[config.mk]
export PLATFORM = ihp-sg13g2
export DESIGN_NAME = ai_i2s_bit_deserializer
export DESIGN_NICKNAME = d
export VERILOG_FILES = /design/src/rtl/ai_i2s_bit_deserializer.sv
export SDC_FILE = /design/constraint.sdc
export NUM_CORES = 1
export LEC_CHECK = 0
export ABC_AREA = 0
export CAP_MARGIN = 20
export CORE_AREA = 18 18 120 143
export CTS_CLUSTER_DIAMETER = 200
export DETAILED_ROUTE_END_ITERATION = 10
export DIE_AREA = 0 0 138 161
export DONT_BUFFER_PORTS = 1
export HOLD_SLACK_MARGIN = 0.03
export MAX_ROUTING_LAYER = Metal4
export PLACE_DENSITY_LB_ADDON = 0.15
export SKIP_LAST_GASP = 1
export SYNTH_ARGS = -nofsm -noshare
export SYNTH_HDL_FRONTEND = slang
export SYNTH_SLANG_ARGS = --single-unit
[constraint.sdc]
create_clock -name clk -period 3 [get_ports clk]
set_input_delay 0.15 -clock clk [delete_from_list [all_inputs] [get_ports clk]]
set_output_delay 0.15 -clock clk [all_outputs]
set_load 0.01 [all_outputs]
[src/rtl/ai_i2s_bit_deserializer.sv]
// ---------------------------------------------------------------------------
// ai_i2s_bit_deserializer
//
// Receive-side I2S bit deserializer. On every bit-clock strobe it samples the
// serial data line and the word-select line, finds channel boundaries from WS
// transitions (honouring the one-bit I2S delay), assembles MSB-first words of
// a programmable length and presents each finished word, with its channel
// tag, in a valid/ready output register.
//
// Ports:
//   clk        system clock, all logic on its rising edge
//   rst_n      asynchronous active-low reset
//   enable     block enable; low clears the block back to IDLE synchronously
//   clk_en     one-cycle sample strobe, one per SCK rising edge
//   ws_in      word select (0 = left, 1 = right), synchronous to clk
//   sd_in      serial data, synchronous to clk
//   num_bits   word length 1..DATA_WIDTH (larger clamps, 0 = no capture)
//   rx_data    received word, MSB-aligned, unused LSBs zero
//   rx_right   channel tag of rx_data (1 = right)
//   rx_valid   rx_data/rx_right hold an unconsumed word
//   rx_ready   consumer takes the word this cycle when rx_valid is high
//   busy       high while a word is being assembled
//   overrun    one-cycle pulse: a finished word was dropped, output was full
//   short_err  one-cycle pulse: WS edge arrived before the word was complete
// ---------------------------------------------------------------------------
module ai_i2s_bit_deserializer #(
  parameter int DATA_WIDTH = 32
) (
  input  logic                  clk,
  input  logic                  rst_n,
  input  logic                  enable,
  input  logic                  clk_en,
  input  logic                  ws_in,
  input  logic                  sd_in,
  input  logic [5:0]            num_bits,
  output logic [DATA_WIDTH-1:0] rx_data,
  output logic                  rx_right,
  output logic                  rx_valid,
  input  logic                  rx_ready,
  output logic                  busy,
  output logic                  overrun,
  output logic                  short_err
);

  typedef enum logic [1:0] {
    IDLE,
    SYNC,
    SHIFT,
    HOLD
  } state_t;

  localparam logic [5:0] NB_MAX = 6'(DATA_WIDTH);

  state_t                state;
  logic [DATA_WIDTH-1:0] sreg;
  logic [DATA_WIDTH-1:0] sreg_shifted;
  logic [5:0]            cnt;
  logic [5:0]            cnt_inc;
  logic [5:0]            nb_lat;
  logic [5:0]            nb_clamped;
  logic                  chan;
  logic                  ws_prev;
  logic                  ws_prev_valid;
  logic                  ws_edge;
  logic                  can_load;

  // Per-strobe helper values: the shift register with this strobe's bit
  // written at the current MSB-first position, the incremented bit count,
  // the clamped word length and the WS edge detect. The output register can
  // take a new word if it is empty or being consumed in the same cycle.
  always_comb begin
    sreg_shifted = sreg;
    for (int i = 0; i < DATA_WIDTH; i++) begin
      if (i == DATA_WIDTH - 1 - int'(cnt)) begin
        sreg_shifted[i] = sd_in;
      end
    end
    cnt_inc    = cnt + 6'd1;
    nb_clamped = (num_bits > NB_MAX) ? NB_MAX : num_bits;
    ws_edge    = ws_prev_valid && (ws_in != ws_prev);
    can_load   = !rx_valid || rx_ready;
  end

  // Main state machine. Within one strobe the shift and completion are
  // evaluated first and a WS edge is evaluated last, so that with a slot as
  // long as the word the previous word completes on the very strobe that
  // starts the next one (the edge strobe carries the previous LSB).
  always_ff @(posedge clk or negedge rst_n) begin
    if (!rst_n) begin
      state         <= IDLE;
      sreg          <= '0;
      cnt           <= '0;
      nb_lat        <= '0;
      chan          <= 1'b0;
      ws_prev       <= 1'b0;
      ws_prev_valid <= 1'b0;
      rx_data       <= '0;
      rx_right      <= 1'b0;
      rx_valid      <= 1'b0;
      overrun       <= 1'b0;
      short_err     <= 1'b0;
    end else if (!enable) begin
      // Disabling discards any pending word and forgets the WS history so
      // that re-enabling cannot see a false edge.
      state         <= IDLE;
      sreg          <= '0;
      cnt           <= '0;
      ws_prev_valid <= 1'b0;
      rx_valid      <= 1'b0;
      overrun       <= 1'b0;
      short_err     <= 1'b0;
    end else begin
      overrun   <= 1'b0;
      short_err <= 1'b0;
      if (rx_valid && rx_ready) begin
        rx_valid <= 1'b0;
      end
      if (state == IDLE) begin
        state <= SYNC;
      end else if (clk_en) begin
        ws_prev       <= ws_in;
        ws_prev_valid <= 1'b1;
        if (state == SHIFT) begin
          sreg <= sreg_shifted;
          cnt  <= cnt_inc;
          if (cnt_inc == nb_lat) begin
            state <= HOLD;
            if (can_load) begin
              rx_data  <= sreg_shifted;
              rx_right <= chan;
              rx_valid <= 1'b1;
            end else begin
              overrun <= 1'b1;
            end
          end
        end
        if (ws_edge) begin
          if ((state == SHIFT) && (cnt_inc < nb_lat)) begin
            short_err <= 1'b1;
          end
          sreg   <= '0;
          cnt    <= '0;
          chan   <= ws_in;
          nb_lat <= nb_clamped;
          state  <= (nb_clamped == 6'd0) ? HOLD : SHIFT;
        end
      end
    end
  end

  // busy is decoded straight from the state register, so it carries no
  // combinational path from the inputs.
  assign busy = (state == SHIFT);

endmodule
==> run_summary.xml, run 1 <==
<?xml version="1.0" encoding="UTF-8"?>
<metrics>
  <group name="outcome">
    <metric name="outcome" unit="">complete, but fails checks</metric>
    <metric name="failed_checks" unit="">fanout limit</metric>
  </group>
  <group name="place">
    <metric name="dpl-instance-area" unit="mm^2">0.007512</metric>
    <metric name="place_hpwl" unit="um">8414</metric>
    <metric name="dp_worst_setup_slack" unit="ns">0.7907</metric>
    <metric name="gp_congestion" unit="">0.6031</metric>
    <metric name="io_buffers" unit="">0</metric>
  </group>
  <group name="route">
    <metric name="drt-wirelength-per-cell" unit="um">27.57</metric>
    <metric name="final_antenna_net_count" unit="">0</metric>
    <metric name="vias_per_cell" unit="">6.528</metric>
    <metric name="dr.pass1.iters" unit="">4</metric>
    <metric name="drtIter0Drc" unit="">174</metric>
    <metric name="wirelength" unit="um">12380</metric>
    <metric name="number_of_drc_violations_after_detailed_routing" unit="">0</metric>
    <metric name="route.vias.total" unit="">2931</metric>
  </group>
  <group name="grt">
    <metric name="global_route.peak_usage_layer" unit="">Metal2</metric>
    <metric name="global_route.usage.metal4" unit="%">0.08419</metric>
    <metric name="grt_antenna_before_repair" unit="">0</metric>
    <metric name="global_route.usage.metal3" unit="%">11.27</metric>
    <metric name="globalRoutemetal2Util" unit="%">21.09</metric>
    <metric name="grt_start_max_net_pins" unit="">86</metric>
    <metric name="grt_use_total" unit="%">10.86</metric>
    <metric name="grt_pass1_vias" unit="">2978</metric>
    <metric name="globalRoute.totalOverflow" unit="">0</metric>
    <metric name="grt_pass1_wl" unit="um">19630</metric>
  </group>
  <group name="timing">
    <metric name="finalSetupViolCount" unit="">0</metric>
    <metric name="worst-slew-pin-transition" unit="ns">0.5241</metric>
    <metric name="drv_fanout" unit="">1</metric>
    <metric name="finClkSkew" unit="ns">0.004481</metric>
    <metric name="hold_slack" unit="ns">0.04550</metric>
    <metric name="max_freq" unit="GHz">0.4502</metric>
    <metric name="tns" unit="ns">0</metric>
    <metric name="final-max-slew-violation-count" unit="">0</metric>
    <metric name="rsz_0062_raised_after_global_routing" unit="">false</metric>
    <metric name="post-route-period-util" unit="%">74.03</metric>
    <metric name="post-route-worst-setup-slack" unit="ns">0.7790</metric>
    <metric name="hold_viol_final" unit="">0</metric>
    <metric name="max-slew-margin-rel" unit="%">79.10</metric>
    <metric name="min_period" unit="ns">2.221</metric>
  </group>
  <group name="floorplan">
    <metric name="die_area" unit="mm^2">0.02222</metric>
    <metric name="die_height" unit="um">161</metric>
    <metric name="floorplan.io_pins" unit="">50</metric>
    <metric name="num_tap_cells" unit="">0</metric>
    <metric name="area_of_the_core" unit="mm^2">0.01231</metric>
    <metric name="start_util" unit="%">63.55</metric>
    <metric name="core.rowCount" unit="">32</metric>
    <metric name="floorplan.die.width" unit="um">138</metric>
  </group>
  <group name="hold_path">
    <metric name="hold_wc_startpoint" unit="">sd_in</metric>
    <metric name="worst_hold_path_type" unit="">input pin to flop</metric>
    <metric name="whs_path_depth" unit="">3</metric>
    <metric name="min_to" unit="">sreg[23]</metric>
  </group>
  <group name="clock_network">
    <metric name="root_buffer" unit="">sg13g2_buf_4</metric>
    <metric name="cts_tree" unit="">done</metric>
    <metric name="cts_resized" unit="">0</metric>
    <metric name="cts-root-to-sink-buffers" unit="">2</metric>
    <metric name="clk_pin_slew_worst_paths" unit="ns">0.04</metric>
    <metric name="cts_inserted_buffers" unit="">17</metric>
    <metric name="tritoncts_num_sinks" unit="">85</metric>
    <metric name="h-tree-depth" unit="">4</metric>
    <metric name="skew_pair_late_insertion_delay" unit="ns">0.34</metric>
  </group>
  <group name="setup_path">
    <metric name="r2r_setup_slack" unit="ns">0.78</metric>
    <metric name="crit_top_cell" unit="">sg13g2_buf_1</metric>
    <metric name="critical_path.startpoint" unit="">cnt[1]</metric>
    <metric name="worst_setup_path_start_kind" unit="">flop</metric>
    <metric name="worst-setup-path-type" unit="">flop to flop</metric>
    <metric name="critical-path-top-delay-family" unit="">simple AND/OR/NAND/NOR gates</metric>
    <metric name="worst_r2r_startpoint" unit="">cnt[1]</metric>
    <metric name="wp_data_arrival" unit="ns">2.44</metric>
    <metric name="cp_num_cells" unit="">8</metric>
    <metric name="worstPathCellList" unit="">buf_1, and4_1, xnor2_1, a221oi_1, nor4_2, nand3_1, buf_1, mux2_1</metric>
    <metric name="critPathBufInv" unit="">2</metric>
    <metric name="worst-endpoint-required" unit="ns">3.22</metric>
    <metric name="cp_max_fo" unit="">8</metric>
    <metric name="reg2reg_depth" unit="">8</metric>
    <metric name="critPathMaxStageDelay" unit="ns">0.50</metric>
    <metric name="worstReg2RegEnd" unit="">rx_data[1]</metric>
    <metric name="critical-path-slowest-cell" unit="">sg13g2_nand3_1</metric>
    <metric name="crit_path_end_kind" unit="">flop</metric>
  </group>
  <group name="logic_synthesis">
    <metric name="postSynthRegisterBits" unit="">85</metric>
    <metric name="synth_cell_type_count" unit="">29</metric>
    <metric name="synth_fp_nets" unit="">417</metric>
    <metric name="synthesis.area" unit="mm^2">0.007822</metric>
    <metric name="syn-instance-count" unit="">404</metric>
    <metric name="yosys_warnings" unit="">1</metric>
    <metric name="synth_flop_cell" unit="">sg13g2_dfrbpq_1</metric>
    <metric name="postSynthAreaPerCell" unit="um^2">19.36</metric>
    <metric name="yosysSeqAreaShare" unit="%">53.24</metric>
  </group>
  <group name="layout">
    <metric name="area.growth.synth_to_final" unit="%">6.217</metric>
    <metric name="antenna-diode-count" unit="">0</metric>
    <metric name="final_cell_mix" unit="">sg13g2_dfrbpq_1 (85), sg13g2_mux2_1 (74), sg13g2_inv_1 (45), sg13g2_nand2_1 (39), sg13g2_buf_1 (37)</metric>
    <metric name="layout-drive-gt1-share" unit="%">4.232</metric>
    <metric name="final_design_area_no_fill" unit="mm^2">0.008308</metric>
    <metric name="mostFrequentLayoutCell" unit="">sg13g2_dfrbpq_1</metric>
    <metric name="nNetsFinal" unit="">453</metric>
  </group>
  <group name="run">
    <metric name="drv_cap" unit="">0</metric>
  </group>
  <group name="power">
    <metric name="ir_worst_vdd" unit="mV">1.902</metric>
    <metric name="p_leak" unit="nW">301.4</metric>
    <metric name="power_density" unit="mW/mm^2">295.0</metric>
  </group>
</metrics>
==> metal layers <==
layer | routed length, um | part of all wire, %
Metal2 | 6861 | 55
Metal3 | 5239 | 42
Metal4 | 280 | 2.3
Metal5 | 0 | 0
==> where the power goes <==
part / switching, W / internal (W)
Clock: 0.000293 / 0.000413
Combinational: 0.0000686 / 0.0000659
Sequential: 0.0000255 / 0.00158
==> synth_stat cells, drive strengths merged (2+ instances only) <==
library cell,count,area [um^2]
xnor2,6,87.09
a22oi,32,347.2
buf,34,462.7
or2,2,18.14
inv,34,185.1
and3,2,25.40
mux2,74,1343
a21oi,8,72.58
a221oi,2,29.03
and2,10,90.72
nor2,18,134.3
nand2b,3,27.22
nor4,3,43.55
a21o,2,25.40
xor2,2,29.03
nand3,6,54.43
o21ai,20,181.4
dfrbpq,85,4164
nor2b,17,154.2
and4,3,43.55
nand2,39,283.0
==> metrics by stage <==
step                power (W)  util [%]  instances
finish               0.002451     67.50        449
global route         0.002528     67.50        449
CTS                  0.002460     66.29        431
detailed placement   0.001727     61.03        391
global placement     0.001724     61.03        391
floorplan            0.001713         -        404
==> registers in the layout, indices dropped and copies added, names as in the netlist <==
signal	cells
rx_right	1
cnt	6
rx_valid	1
nb_lat	6
overrun	1
rx_data	32
state	2
ws_prev	1
short_err	1
chan	1
sreg	32
ws_prev_valid	1
==> kinds of logic after synthesis <==
| logic type | Yosys count | share of synthesized area [%] |
|---|---|---|
| xor gates and xnor gates | 8 | 1.485 |
| DFF | 85 | 53.24 |
| buffers and inverters | 68 | 8.282 |
| AOI/OAI and AO/OA | 64 | 8.383 |
| muxes | 74 | 17.17 |
| and+or+nand+nor | 105 | 11.44 |
==> timing repair <==
action | CTS | global route
setup buffers | 0 | 0
setup endpoints to repair | 0 | 0
endpoints found under the hold margin | 98 | 2
hold buffers | 12 | 2
==> final cells by class <==
type,instances,area [um^2]
Timing Repair Buffer,51,497.1
Inverter,34,185.1
Sequential cell,85,4164
Multi-Input combinational cell,251,3010
Clock inverter,11,59.88
Fill cell,563,4001
Clock buffer,17,391.9
==> worst min-delay path, cell delays in order <==
cell            delay [ns]
sg13g2_mux2_1         0.09
sg13g2_a22oi_1        0.05
sg13g2_inv_1          0.03
==> worst max path at each step <==
stage | to
after floorplan | rx_data[0]
after global placement | rx_data[16]
after detailed placement | rx_data[4]
after CTS | rx_data[11]
after global routing | rx_data[1]
final | rx_data[1]
(Power assumes the default switching activity.)
==> run 2, diff against run 1 <==
--- a/config.mk
+++ b/config.mk
@@ -5,7 +5,7 @@
 export SDC_FILE = /design/constraint.sdc
 export NUM_CORES = 1
 export LEC_CHECK = 0
-export ABC_AREA = 0
+export ABC_AREA = 1
 export CAP_MARGIN = 20
 export CORE_AREA = 18 18 120 143
 export CTS_CLUSTER_DIAMETER = 200
==> constraint.sdc (replaced) <==
create_clock -name clk -period 2.3 [get_ports clk]
set_input_delay 0.115 -clock clk [delete_from_list [all_inputs] [get_ports clk]]
set_output_delay 0.115 -clock clk [all_outputs]
set_load 0.01 [all_outputs]
==> run 2 against run 1 <==
Net effect:
- the run still ends with fanout limit unresolved
- die area unchanged
- clock power increased by 32%
- synthesized cell count up 25%
- non-clock buffer count grew 9
- highest routed layer unchanged
==> run_summary.xml, run 2 <==
<?xml version="1.0" encoding="UTF-8"?>
<metrics>
  <group name="timing">
    <metric name="worst-slew-pin-transition" unit="ns">0.4113</metric>
    <metric name="hold_viol_final" unit="">0</metric>
    <metric name="tns" unit="ns">0</metric>
    <metric name="max_freq" unit="GHz">0.5044</metric>
    <metric name="max-slew-margin-rel" unit="%">83.60</metric>
    <metric name="finClkSkew" unit="ns">0.004512</metric>
    <metric name="rsz_0062_raised_after_global_routing" unit="">false</metric>
    <metric name="finalSetupViolCount" unit="">0</metric>
    <metric name="hold_slack" unit="ns">0.05985</metric>
    <metric name="post-route-period-util" unit="%">86.21</metric>
    <metric name="min_period" unit="ns">1.983</metric>
    <metric name="final-max-slew-violation-count" unit="">0</metric>
    <metric name="drv_fanout" unit="">1</metric>
  </group>
  <group name="clock_network">
    <metric name="cts-root-to-sink-buffers" unit="">2</metric>
    <metric name="h-tree-depth" unit="">4</metric>
    <metric name="skew_pair_late_insertion_delay" unit="ns">0.34</metric>
    <metric name="root_buffer" unit="">sg13g2_buf_4</metric>
    <metric name="cts_tree" unit="">done</metric>
    <metric name="clk_pin_slew_worst_paths" unit="ns">0.03</metric>
    <metric name="tritoncts_num_sinks" unit="">85</metric>
    <metric name="cts_inserted_buffers" unit="">17</metric>
    <metric name="cts_resized" unit="">0</metric>
    <metric name="cts_post_setup_buffers_inserted" unit="">0</metric>
  </group>
  <group name="grt">
    <metric name="grt_pass1_wl" unit="um">21390</metric>
    <metric name="grt_antenna_before_repair" unit="">0</metric>
    <metric name="globalRoute.totalOverflow" unit="">0</metric>
    <metric name="grt_pass1_vias" unit="">3403</metric>
    <metric name="grt_use_total" unit="%">11.71</metric>
    <metric name="grt_start_max_net_pins" unit="">86</metric>
  </group>
  <group name="logic_synthesis">
    <metric name="yosysSeqAreaShare" unit="%">55.33</metric>
    <metric name="synth_largest_type_area_fraction" unit="%">55.33</metric>
    <metric name="netlist.top_cell.by_area" unit="">sg13g2_dfrbpq_1</metric>
    <metric name="synth_fp_nets" unit="">517</metric>
    <metric name="yosys_warnings" unit="">1</metric>
    <metric name="synth_flop_cell" unit="">sg13g2_dfrbpq_1</metric>
    <metric name="yosysMostFrequentCell" unit="">sg13g2_nand2_1</metric>
    <metric name="syn-instance-count" unit="">504</metric>
    <metric name="synth_cell_type_count" unit="">22</metric>
    <metric name="postSynthAreaPerCell" unit="um^2">14.93</metric>
    <metric name="postSynthRegisterBits" unit="">85</metric>
    <metric name="synthesis.area" unit="mm^2">0.007526</metric>
    <metric name="main_area_contributors_after_synthesis" unit="">sg13g2_dfrbpq_1 (55%), sg13g2_nand2_1 (13%), sg13g2_o21ai_1 (13%), sg13g2_inv_1 (4.6%), sg13g2_nand3_1 (3.5%)</metric>
    <metric name="netlist_top_cells_count" unit="">sg13g2_nand2_1 (138), sg13g2_o21ai_1 (108), sg13g2_dfrbpq_1 (85)</metric>
  </group>
  <group name="hold_path">
    <metric name="worst_hold_path_type" unit="">input pin to flop</metric>
    <metric name="hold_wc_startpoint" unit="">ws_in</metric>
    <metric name="whs_path_depth" unit="">5</metric>
    <metric name="min_to" unit="">short_err</metric>
  </group>
  <group name="power">
    <metric name="clockPowerShare" unit="%">25.1</metric>
    <metric name="power_density" unit="mW/mm^2">444.0</metric>
    <metric name="p_int" unit="W">0.002894</metric>
    <metric name="share_comb_of_total_power" unit="%">13.5</metric>
    <metric name="total_switching_power" unit="W">0.0008169</metric>
    <metric name="seqPwrFrac" unit="%">61.4</metric>
    <metric name="ir_worst_vdd" unit="mV">4.157</metric>
    <metric name="netSwitchingFraction" unit="%">22.01</metric>
    <metric name="p_leak" unit="nW">292.8</metric>
  </group>
  <group name="setup_path">
    <metric name="r2r_setup_slack" unit="ns">0.37</metric>
    <metric name="cp_max_fo" unit="">8</metric>
    <metric name="wp_data_arrival" unit="ns">2.19</metric>
    <metric name="crit_path_end_kind" unit="">flop</metric>
    <metric name="worst_setup_path_start_kind" unit="">input pin</metric>
    <metric name="worst-setup-path-type" unit="">input pin to flop</metric>
    <metric name="reg2reg_depth" unit="">11</metric>
    <metric name="worstReg2RegEnd" unit="">nb_lat[3]</metric>
    <metric name="worst_r2r_startpoint" unit="">state[1]</metric>
    <metric name="worst-endpoint-required" unit="ns">2.50</metric>
  </group>
  <group name="layout">
    <metric name="antenna-diode-count" unit="">0</metric>
    <metric name="final_cell_mix" unit="">sg13g2_nand2_1 (138), sg13g2_o21ai_1 (108), sg13g2_dfrbpq_1 (85), sg13g2_inv_1 (74), sg13g2_buf_1 (43)</metric>
    <metric name="area.growth.synth_to_final" unit="%">11.07</metric>
    <metric name="mostFrequentLayoutCell" unit="">sg13g2_nand2_1</metric>
    <metric name="largestRegisters" unit="">rx_data (32), sreg (32)</metric>
    <metric name="post_layout_nonfiller_instances" unit="">571</metric>
    <metric name="layout.core_utilization" unit="%">67.91</metric>
    <metric name="layout-drive-gt1-share" unit="%">5.079</metric>
    <metric name="nNetsFinal" unit="">575</metric>
  </group>
  <group name="run">
    <metric name="drv_cap" unit="">0</metric>
  </group>
  <group name="route">
    <metric name="metal2_length" unit="um">7443</metric>
    <metric name="vias_per_cell" unit="">6.240</metric>
    <metric name="number_of_drc_violations_after_detailed_routing" unit="">0</metric>
    <metric name="route.metal4.wl" unit="um">558</metric>
    <metric name="wirelength" unit="um">13630</metric>
    <metric name="route.vias.total" unit="">3563</metric>
    <metric name="final_antenna_net_count" unit="">0</metric>
    <metric name="dr.pass1.iters" unit="">4</metric>
    <metric name="drt-wirelength-per-cell" unit="um">23.88</metric>
    <metric name="metal3WireLength" unit="um">5631</metric>
    <metric name="drtIter0Drc" unit="">283</metric>
  </group>
  <group name="floorplan">
    <metric name="core.rowCount" unit="">32</metric>
    <metric name="num_tap_cells" unit="">0</metric>
    <metric name="die_height" unit="um">161</metric>
    <metric name="area_of_the_core" unit="mm^2">0.01231</metric>
    <metric name="floorplan.io_pins" unit="">50</metric>
    <metric name="start_util" unit="%">61.14</metric>
    <metric name="floorplan.die.width" unit="um">138</metric>
    <metric name="die_area" unit="mm^2">0.02222</metric>
  </group>
  <group name="outcome">
    <metric name="outcome" unit="">complete, but fails checks</metric>
    <metric name="failed_checks" unit="">fanout limit</metric>
  </group>
  <group name="place">
    <metric name="io_buffers" unit="">0</metric>
    <metric name="place_hpwl" unit="um">9297</metric>
    <metric name="placed_cells" unit="">513</metric>
    <metric name="gp_congestion" unit="">0.5785</metric>
  </group>
</metrics>
## run 2: cell types whose count changed after synthesis, sizes merged, moves of 3 or more
cell and change:
a22oi -31, and2 -10, and4 -3, buf -13
inv +29, mux2 -74, nand2 +104, nand3 +23
nor2 +10, nor2b -15, o21ai +88
## run 2: metal layers
metal / up-vias / GRT usage (%) / share of wire, %
Metal3: 104 / 12.18 / 41
Metal4: 0 / 0 / 4.1
Metal1: 1823 / - / -
Metal5: - / - / 0
Metal2: 1636 / 22.77 / 55
## run 2: logic make-up (layout without fill, tap and decap cells)
kind of cell | count (synthesis) | after routing | share of synthesized area [%]
AND/OR/NAND/NOR | 210 | 210 | 21.87
AO/OA/AOI/OAI | 120 | 120 | 14.54
buffers and inverters | 84 | 151 | 7.305
flip-flops | 85 | 85 | 55.33
XOR/XNOR | 5 | 5 | 0.9643
## run 2: critical path, cell delays in order
cell and delay [ns]:
sg13g2_dlygate4sd3_1 0.40, sg13g2_inv_1 0.12, sg13g2_nor2_1 0.08, sg13g2_inv_1 0.07, sg13g2_nor2_1 0.16, sg13g2_inv_1 0.06
sg13g2_nor2_1 0.28, sg13g2_inv_1 0.11, sg13g2_nor2_1 0.22, sg13g2_nand2_1 0.11, sg13g2_dlygate4sd3_1 0.42, sg13g2_o21ai_1 0.04
## run 2: per-stage QoR
stage / worst slack [ns] / total power [W] / instance area (um^2)
2_1_floorplan: 0.9216 / 0.002633 / 7526
3_3_place_gp: 0.4886 / 0.002742 / 7544
3_5_place_dp: 0.4424 / 0.002754 / 7544
4_1_cts: 0.009170 / 0.003723 / 8257
5_1_grt: 0.1405 / 0.003857 / 8359
6_report: 0.3173 / 0.003711 / 8359
## run 2: power groups by stage
stage / clock (W) / combinational, W / sequential, W
CTS: 0.000944 / 0.000489 / 0.00229
finish: 0.000930 / 0.000501 / 0.00228
detailed placement: 0 / 0.000453 / 0.00230
global route: 0.000998 / 0.000568 / 0.00229
global placement: 0 / 0.000445 / 0.00230
floorplan: 0 / 0.000358 / 0.00227
## run 2: worst max path at each step
stage                     startpoint     endpoint  slack [ns]  cells after the start
after floorplan               cnt[0]  rx_data[29]        0.92                     13
after global placement        cnt[2]   rx_data[7]        0.49                     12
after detailed placement      cnt[2]   rx_data[5]        0.44                     12
after CTS                      rst_n  rx_data[29]       0.009                      1
after global routing          enable    nb_lat[3]        0.14                     12
final                         enable    nb_lat[3]        0.32                     12
## run 2: final cells by class
type | count | area [um^2]
flip-flops and latches | 85 | 4164
fillers | 591 | 3950
multi-input cells | 335 | 2812
repair buffers | 60 | 587.9
clock buffers | 17 | 391.9
inverters | 63 | 342.9
clock inverters | 11 | 59.88
## run 2: repair_timing
item | in CTS | in global routing
setup endpoints to repair | 0 | 0
hold buffers | 16 | 0
endpoints found under the hold margin | 99 | 0
==> run 3, diff against run 2 <==
--- a/config.mk
+++ b/config.mk
@@ -5,15 +5,14 @@
 export SDC_FILE = /design/constraint.sdc
 export NUM_CORES = 1
 export LEC_CHECK = 0
-export ABC_AREA = 1
+export ABC_AREA = 0
 export CAP_MARGIN = 20
-export CORE_AREA = 18 18 120 143
+export CORE_AREA = 18 18 122 146
 export CTS_CLUSTER_DIAMETER = 200
 export DETAILED_ROUTE_END_ITERATION = 10
-export DIE_AREA = 0 0 138 161
+export DIE_AREA = 0 0 140 164
 export DONT_BUFFER_PORTS = 1
 export HOLD_SLACK_MARGIN = 0.03
-export MAX_ROUTING_LAYER = Metal4
 export PLACE_DENSITY_LB_ADDON = 0.15
 export SKIP_LAST_GASP = 1
 export SYNTH_ARGS = -nofsm -noshare
==> run 3 against run 2 <==
Net effect:
- the flow still finishes with violations (fanout limit)
- worst hold slack lost 0.027 ns
- die area increased by 3.3%
- total power decreased by 14%
- largest cell class unchanged
- first-iteration DRC count down 53%
==> run_summary.xml, run 3 (synthesis gave the netlist of run 1 again) <==
<?xml version="1.0" encoding="UTF-8"?>
<metrics>
  <group name="outcome">
    <metric name="outcome" unit="">complete, but fails checks</metric>
    <metric name="failed_checks" unit="">fanout limit</metric>
  </group>
  <group name="route">
    <metric name="dr.pass1.iters" unit="">4</metric>
    <metric name="route.vias.total" unit="">2937</metric>
    <metric name="drt-wirelength-per-cell" unit="um">28.72</metric>
    <metric name="final_antenna_net_count" unit="">0</metric>
    <metric name="drtIter0Drc" unit="">134</metric>
    <metric name="number_of_drc_violations_after_detailed_routing" unit="">0</metric>
    <metric name="vias_per_cell" unit="">6.469</metric>
    <metric name="wirelength" unit="um">13040</metric>
  </group>
  <group name="clock_network">
    <metric name="cts-root-to-sink-buffers" unit="">2</metric>
    <metric name="skew_pair_late_insertion_delay" unit="ns">0.33</metric>
    <metric name="h-tree-depth" unit="">4</metric>
    <metric name="cts_tree" unit="">done</metric>
    <metric name="cts_resized" unit="">0</metric>
    <metric name="root_buffer" unit="">sg13g2_buf_4</metric>
    <metric name="cts_inserted_buffers" unit="">17</metric>
    <metric name="clk_pin_slew_worst_paths" unit="ns">0.03</metric>
    <metric name="tritoncts_num_sinks" unit="">85</metric>
  </group>
  <group name="place">
    <metric name="dp_worst_setup_slack" unit="ns">0.4059</metric>
    <metric name="place_hpwl" unit="um">8648</metric>
    <metric name="gp_congestion" unit="">0.4931</metric>
    <metric name="io_buffers" unit="">0</metric>
  </group>
  <group name="layout">
    <metric name="number_of_fill_cells" unit="">607</metric>
    <metric name="seqCellArea" unit="mm^2">0.004164</metric>
    <metric name="nNetsFinal" unit="">458</metric>
    <metric name="area.growth.synth_to_final" unit="%">6.797</metric>
    <metric name="layout-drive-gt1-share" unit="%">4.185</metric>
    <metric name="mostFrequentLayoutCell" unit="">sg13g2_dfrbpq_1</metric>
    <metric name="final_cell_mix" unit="">sg13g2_dfrbpq_1 (85), sg13g2_mux2_1 (74), sg13g2_inv_1 (45), sg13g2_buf_1 (41), sg13g2_nand2_1 (39)</metric>
    <metric name="largestRegisters" unit="">rx_data (32), sreg (32)</metric>
    <metric name="multiInputGateArea" unit="mm^2">0.003010</metric>
    <metric name="antenna-diode-count" unit="">0</metric>
    <metric name="layout.core_utilization" unit="%">64.59</metric>
  </group>
  <group name="floorplan">
    <metric name="num_tap_cells" unit="">0</metric>
    <metric name="area_of_the_core" unit="mm^2">0.01293</metric>
    <metric name="floorplan.die.width" unit="um">140</metric>
    <metric name="start_util" unit="%">60.48</metric>
    <metric name="die_area" unit="mm^2">0.02296</metric>
    <metric name="floorplan.io_pins" unit="">50</metric>
    <metric name="die_height" unit="um">164</metric>
    <metric name="core.rowCount" unit="">33</metric>
  </group>
  <group name="timing">
    <metric name="tns" unit="ns">0</metric>
    <metric name="post-route-worst-setup-slack" unit="ns">0.4023</metric>
    <metric name="finalSetupViolCount" unit="">0</metric>
    <metric name="hold_viol_final" unit="">0</metric>
    <metric name="final-max-slew-violation-count" unit="">0</metric>
    <metric name="max_freq" unit="GHz">0.5269</metric>
    <metric name="finClkSkew" unit="ns">0.005611</metric>
    <metric name="max-slew-margin-rel" unit="%">78.40</metric>
    <metric name="drv_fanout" unit="">1</metric>
    <metric name="post-route-period-util" unit="%">82.51</metric>
    <metric name="min_period" unit="ns">1.898</metric>
    <metric name="rsz_0062_raised_after_global_routing" unit="">false</metric>
    <metric name="worst-slew-pin-transition" unit="ns">0.5416</metric>
  </group>
  <group name="grt">
    <metric name="grt_pass1_vias" unit="">2934</metric>
    <metric name="grt_pass1_wl" unit="um">19740</metric>
    <metric name="grt_use_total" unit="%">7.770</metric>
    <metric name="grt_antenna_before_repair" unit="">0</metric>
    <metric name="grt_start_max_net_pins" unit="">86</metric>
    <metric name="globalRoute.totalOverflow" unit="">0</metric>
  </group>
  <group name="setup_path">
    <metric name="worstPathCellList" unit="">buf_1, nand4_1, nor2_2, a221oi_1, nor4_2, nand3_1, buf_1, buf_1, mux2_1</metric>
    <metric name="cp_max_fo" unit="">8</metric>
    <metric name="critical-path-top-delay-family" unit="">simple AND/OR/NAND/NOR gates</metric>
    <metric name="wp_data_arrival" unit="ns">2.11</metric>
    <metric name="critPathMaxStageDelay" unit="ns">0.25</metric>
    <metric name="reg2reg_depth" unit="">9</metric>
    <metric name="worst-setup-path-type" unit="">flop to flop</metric>
    <metric name="worst_r2r_startpoint" unit="">cnt[1]</metric>
    <metric name="worst-endpoint-required" unit="ns">2.51</metric>
    <metric name="r2r_setup_slack" unit="ns">0.40</metric>
    <metric name="worstReg2RegEnd" unit="">rx_data[9]</metric>
    <metric name="critical-path-slowest-cell" unit="">sg13g2_nand4_1</metric>
    <metric name="critPathBufInv" unit="">3</metric>
    <metric name="crit_top_cell" unit="">sg13g2_buf_1</metric>
    <metric name="worst_setup_path_start_kind" unit="">flop</metric>
    <metric name="crit_path_end_kind" unit="">flop</metric>
  </group>
  <group name="power">
    <metric name="power_density" unit="mW/mm^2">382.5</metric>
    <metric name="p_leak" unit="nW">337.0</metric>
    <metric name="ir_worst_vdd" unit="mV">3.714</metric>
  </group>
  <group name="hold_path">
    <metric name="worst_hold_path_type" unit="">input pin to flop</metric>
    <metric name="whs_path_depth" unit="">3</metric>
    <metric name="min_to" unit="">sreg[31]</metric>
    <metric name="hold_wc_startpoint" unit="">sd_in</metric>
  </group>
  <group name="run">
    <metric name="drv_cap" unit="">0</metric>
  </group>
</metrics>
## run 3: layer usage
layer,wire length (um),GRT usage [%],vias up,share of wire [%]
Metal1,-,-,1534,-
Metal2,7208,21.27,1343,55
Metal3,5488,11.15,60,42
Metal4,341,0,0,2.6
Metal5,0,0,-,0
## run 3: per-stage QoR
stage | instances | hold slack [ns] | cell area (um^2) | total power [W]
finish | 454 | 0.03308 | 8354 | 0.003195
detailed placement | 395 | 0.2387 | 7541 | 0.002250
CTS | 438 | 0.03456 | 8237 | 0.003210
global route | 454 | 0.03290 | 8354 | 0.003303
floorplan | 404 | 0.2120 | 7822 | 0.002234
global placement | 395 | 0.2253 | 7541 | 0.002248
## run 3: area by class of cell
type | instances | area share, %
flip-flops and latches | 85 | 49.85
multi-input cells | 251 | 36.03
repair buffers | 56 | 6.494
clock buffers | 17 | 4.692
inverters | 34 | 2.215
clock inverters | 11 | 0.7168
## run 3: worst max path at each step
stage,from,endpoint,slack (ns),cells past startpoint
2_1_floorplan,cnt[3],rx_data[0],0.84,10
5_1_grt,cnt[1],rx_data[8],0.25,9
4_1_cts,rst_n,sreg[28],0.02,1
3_3_place_gp,cnt[1],rx_data[15],0.49,9
6_report,cnt[1],rx_data[9],0.40,9
3_5_place_dp,cnt[1],rx_data[9],0.41,9
## run 3: power by group
part	total, W	internal, W	switching [W]
Clock	0.000917	0.000538	0.000379
Sequential	0.00210	0.00207	0.0000338
Combinational	0.000178	0.0000881	0.0000896
## run 3: repair_timing
item | CTS | global route
hold endpoints to repair | 101 | 0
hold buffers | 15 | 0
setup buffers | 0 | 0
## run 3: worst reg2reg max path, stage delays in order, from the launching register on
cell             delay, ns
sg13g2_dfrbpq_1       0.20
sg13g2_buf_1          0.16
sg13g2_nand4_1        0.25
sg13g2_nor2_2         0.11
sg13g2_a221oi_1       0.12
sg13g2_nor4_2         0.23
sg13g2_nand3_1        0.12
sg13g2_buf_1          0.19
sg13g2_buf_1          0.22
sg13g2_mux2_1         0.17
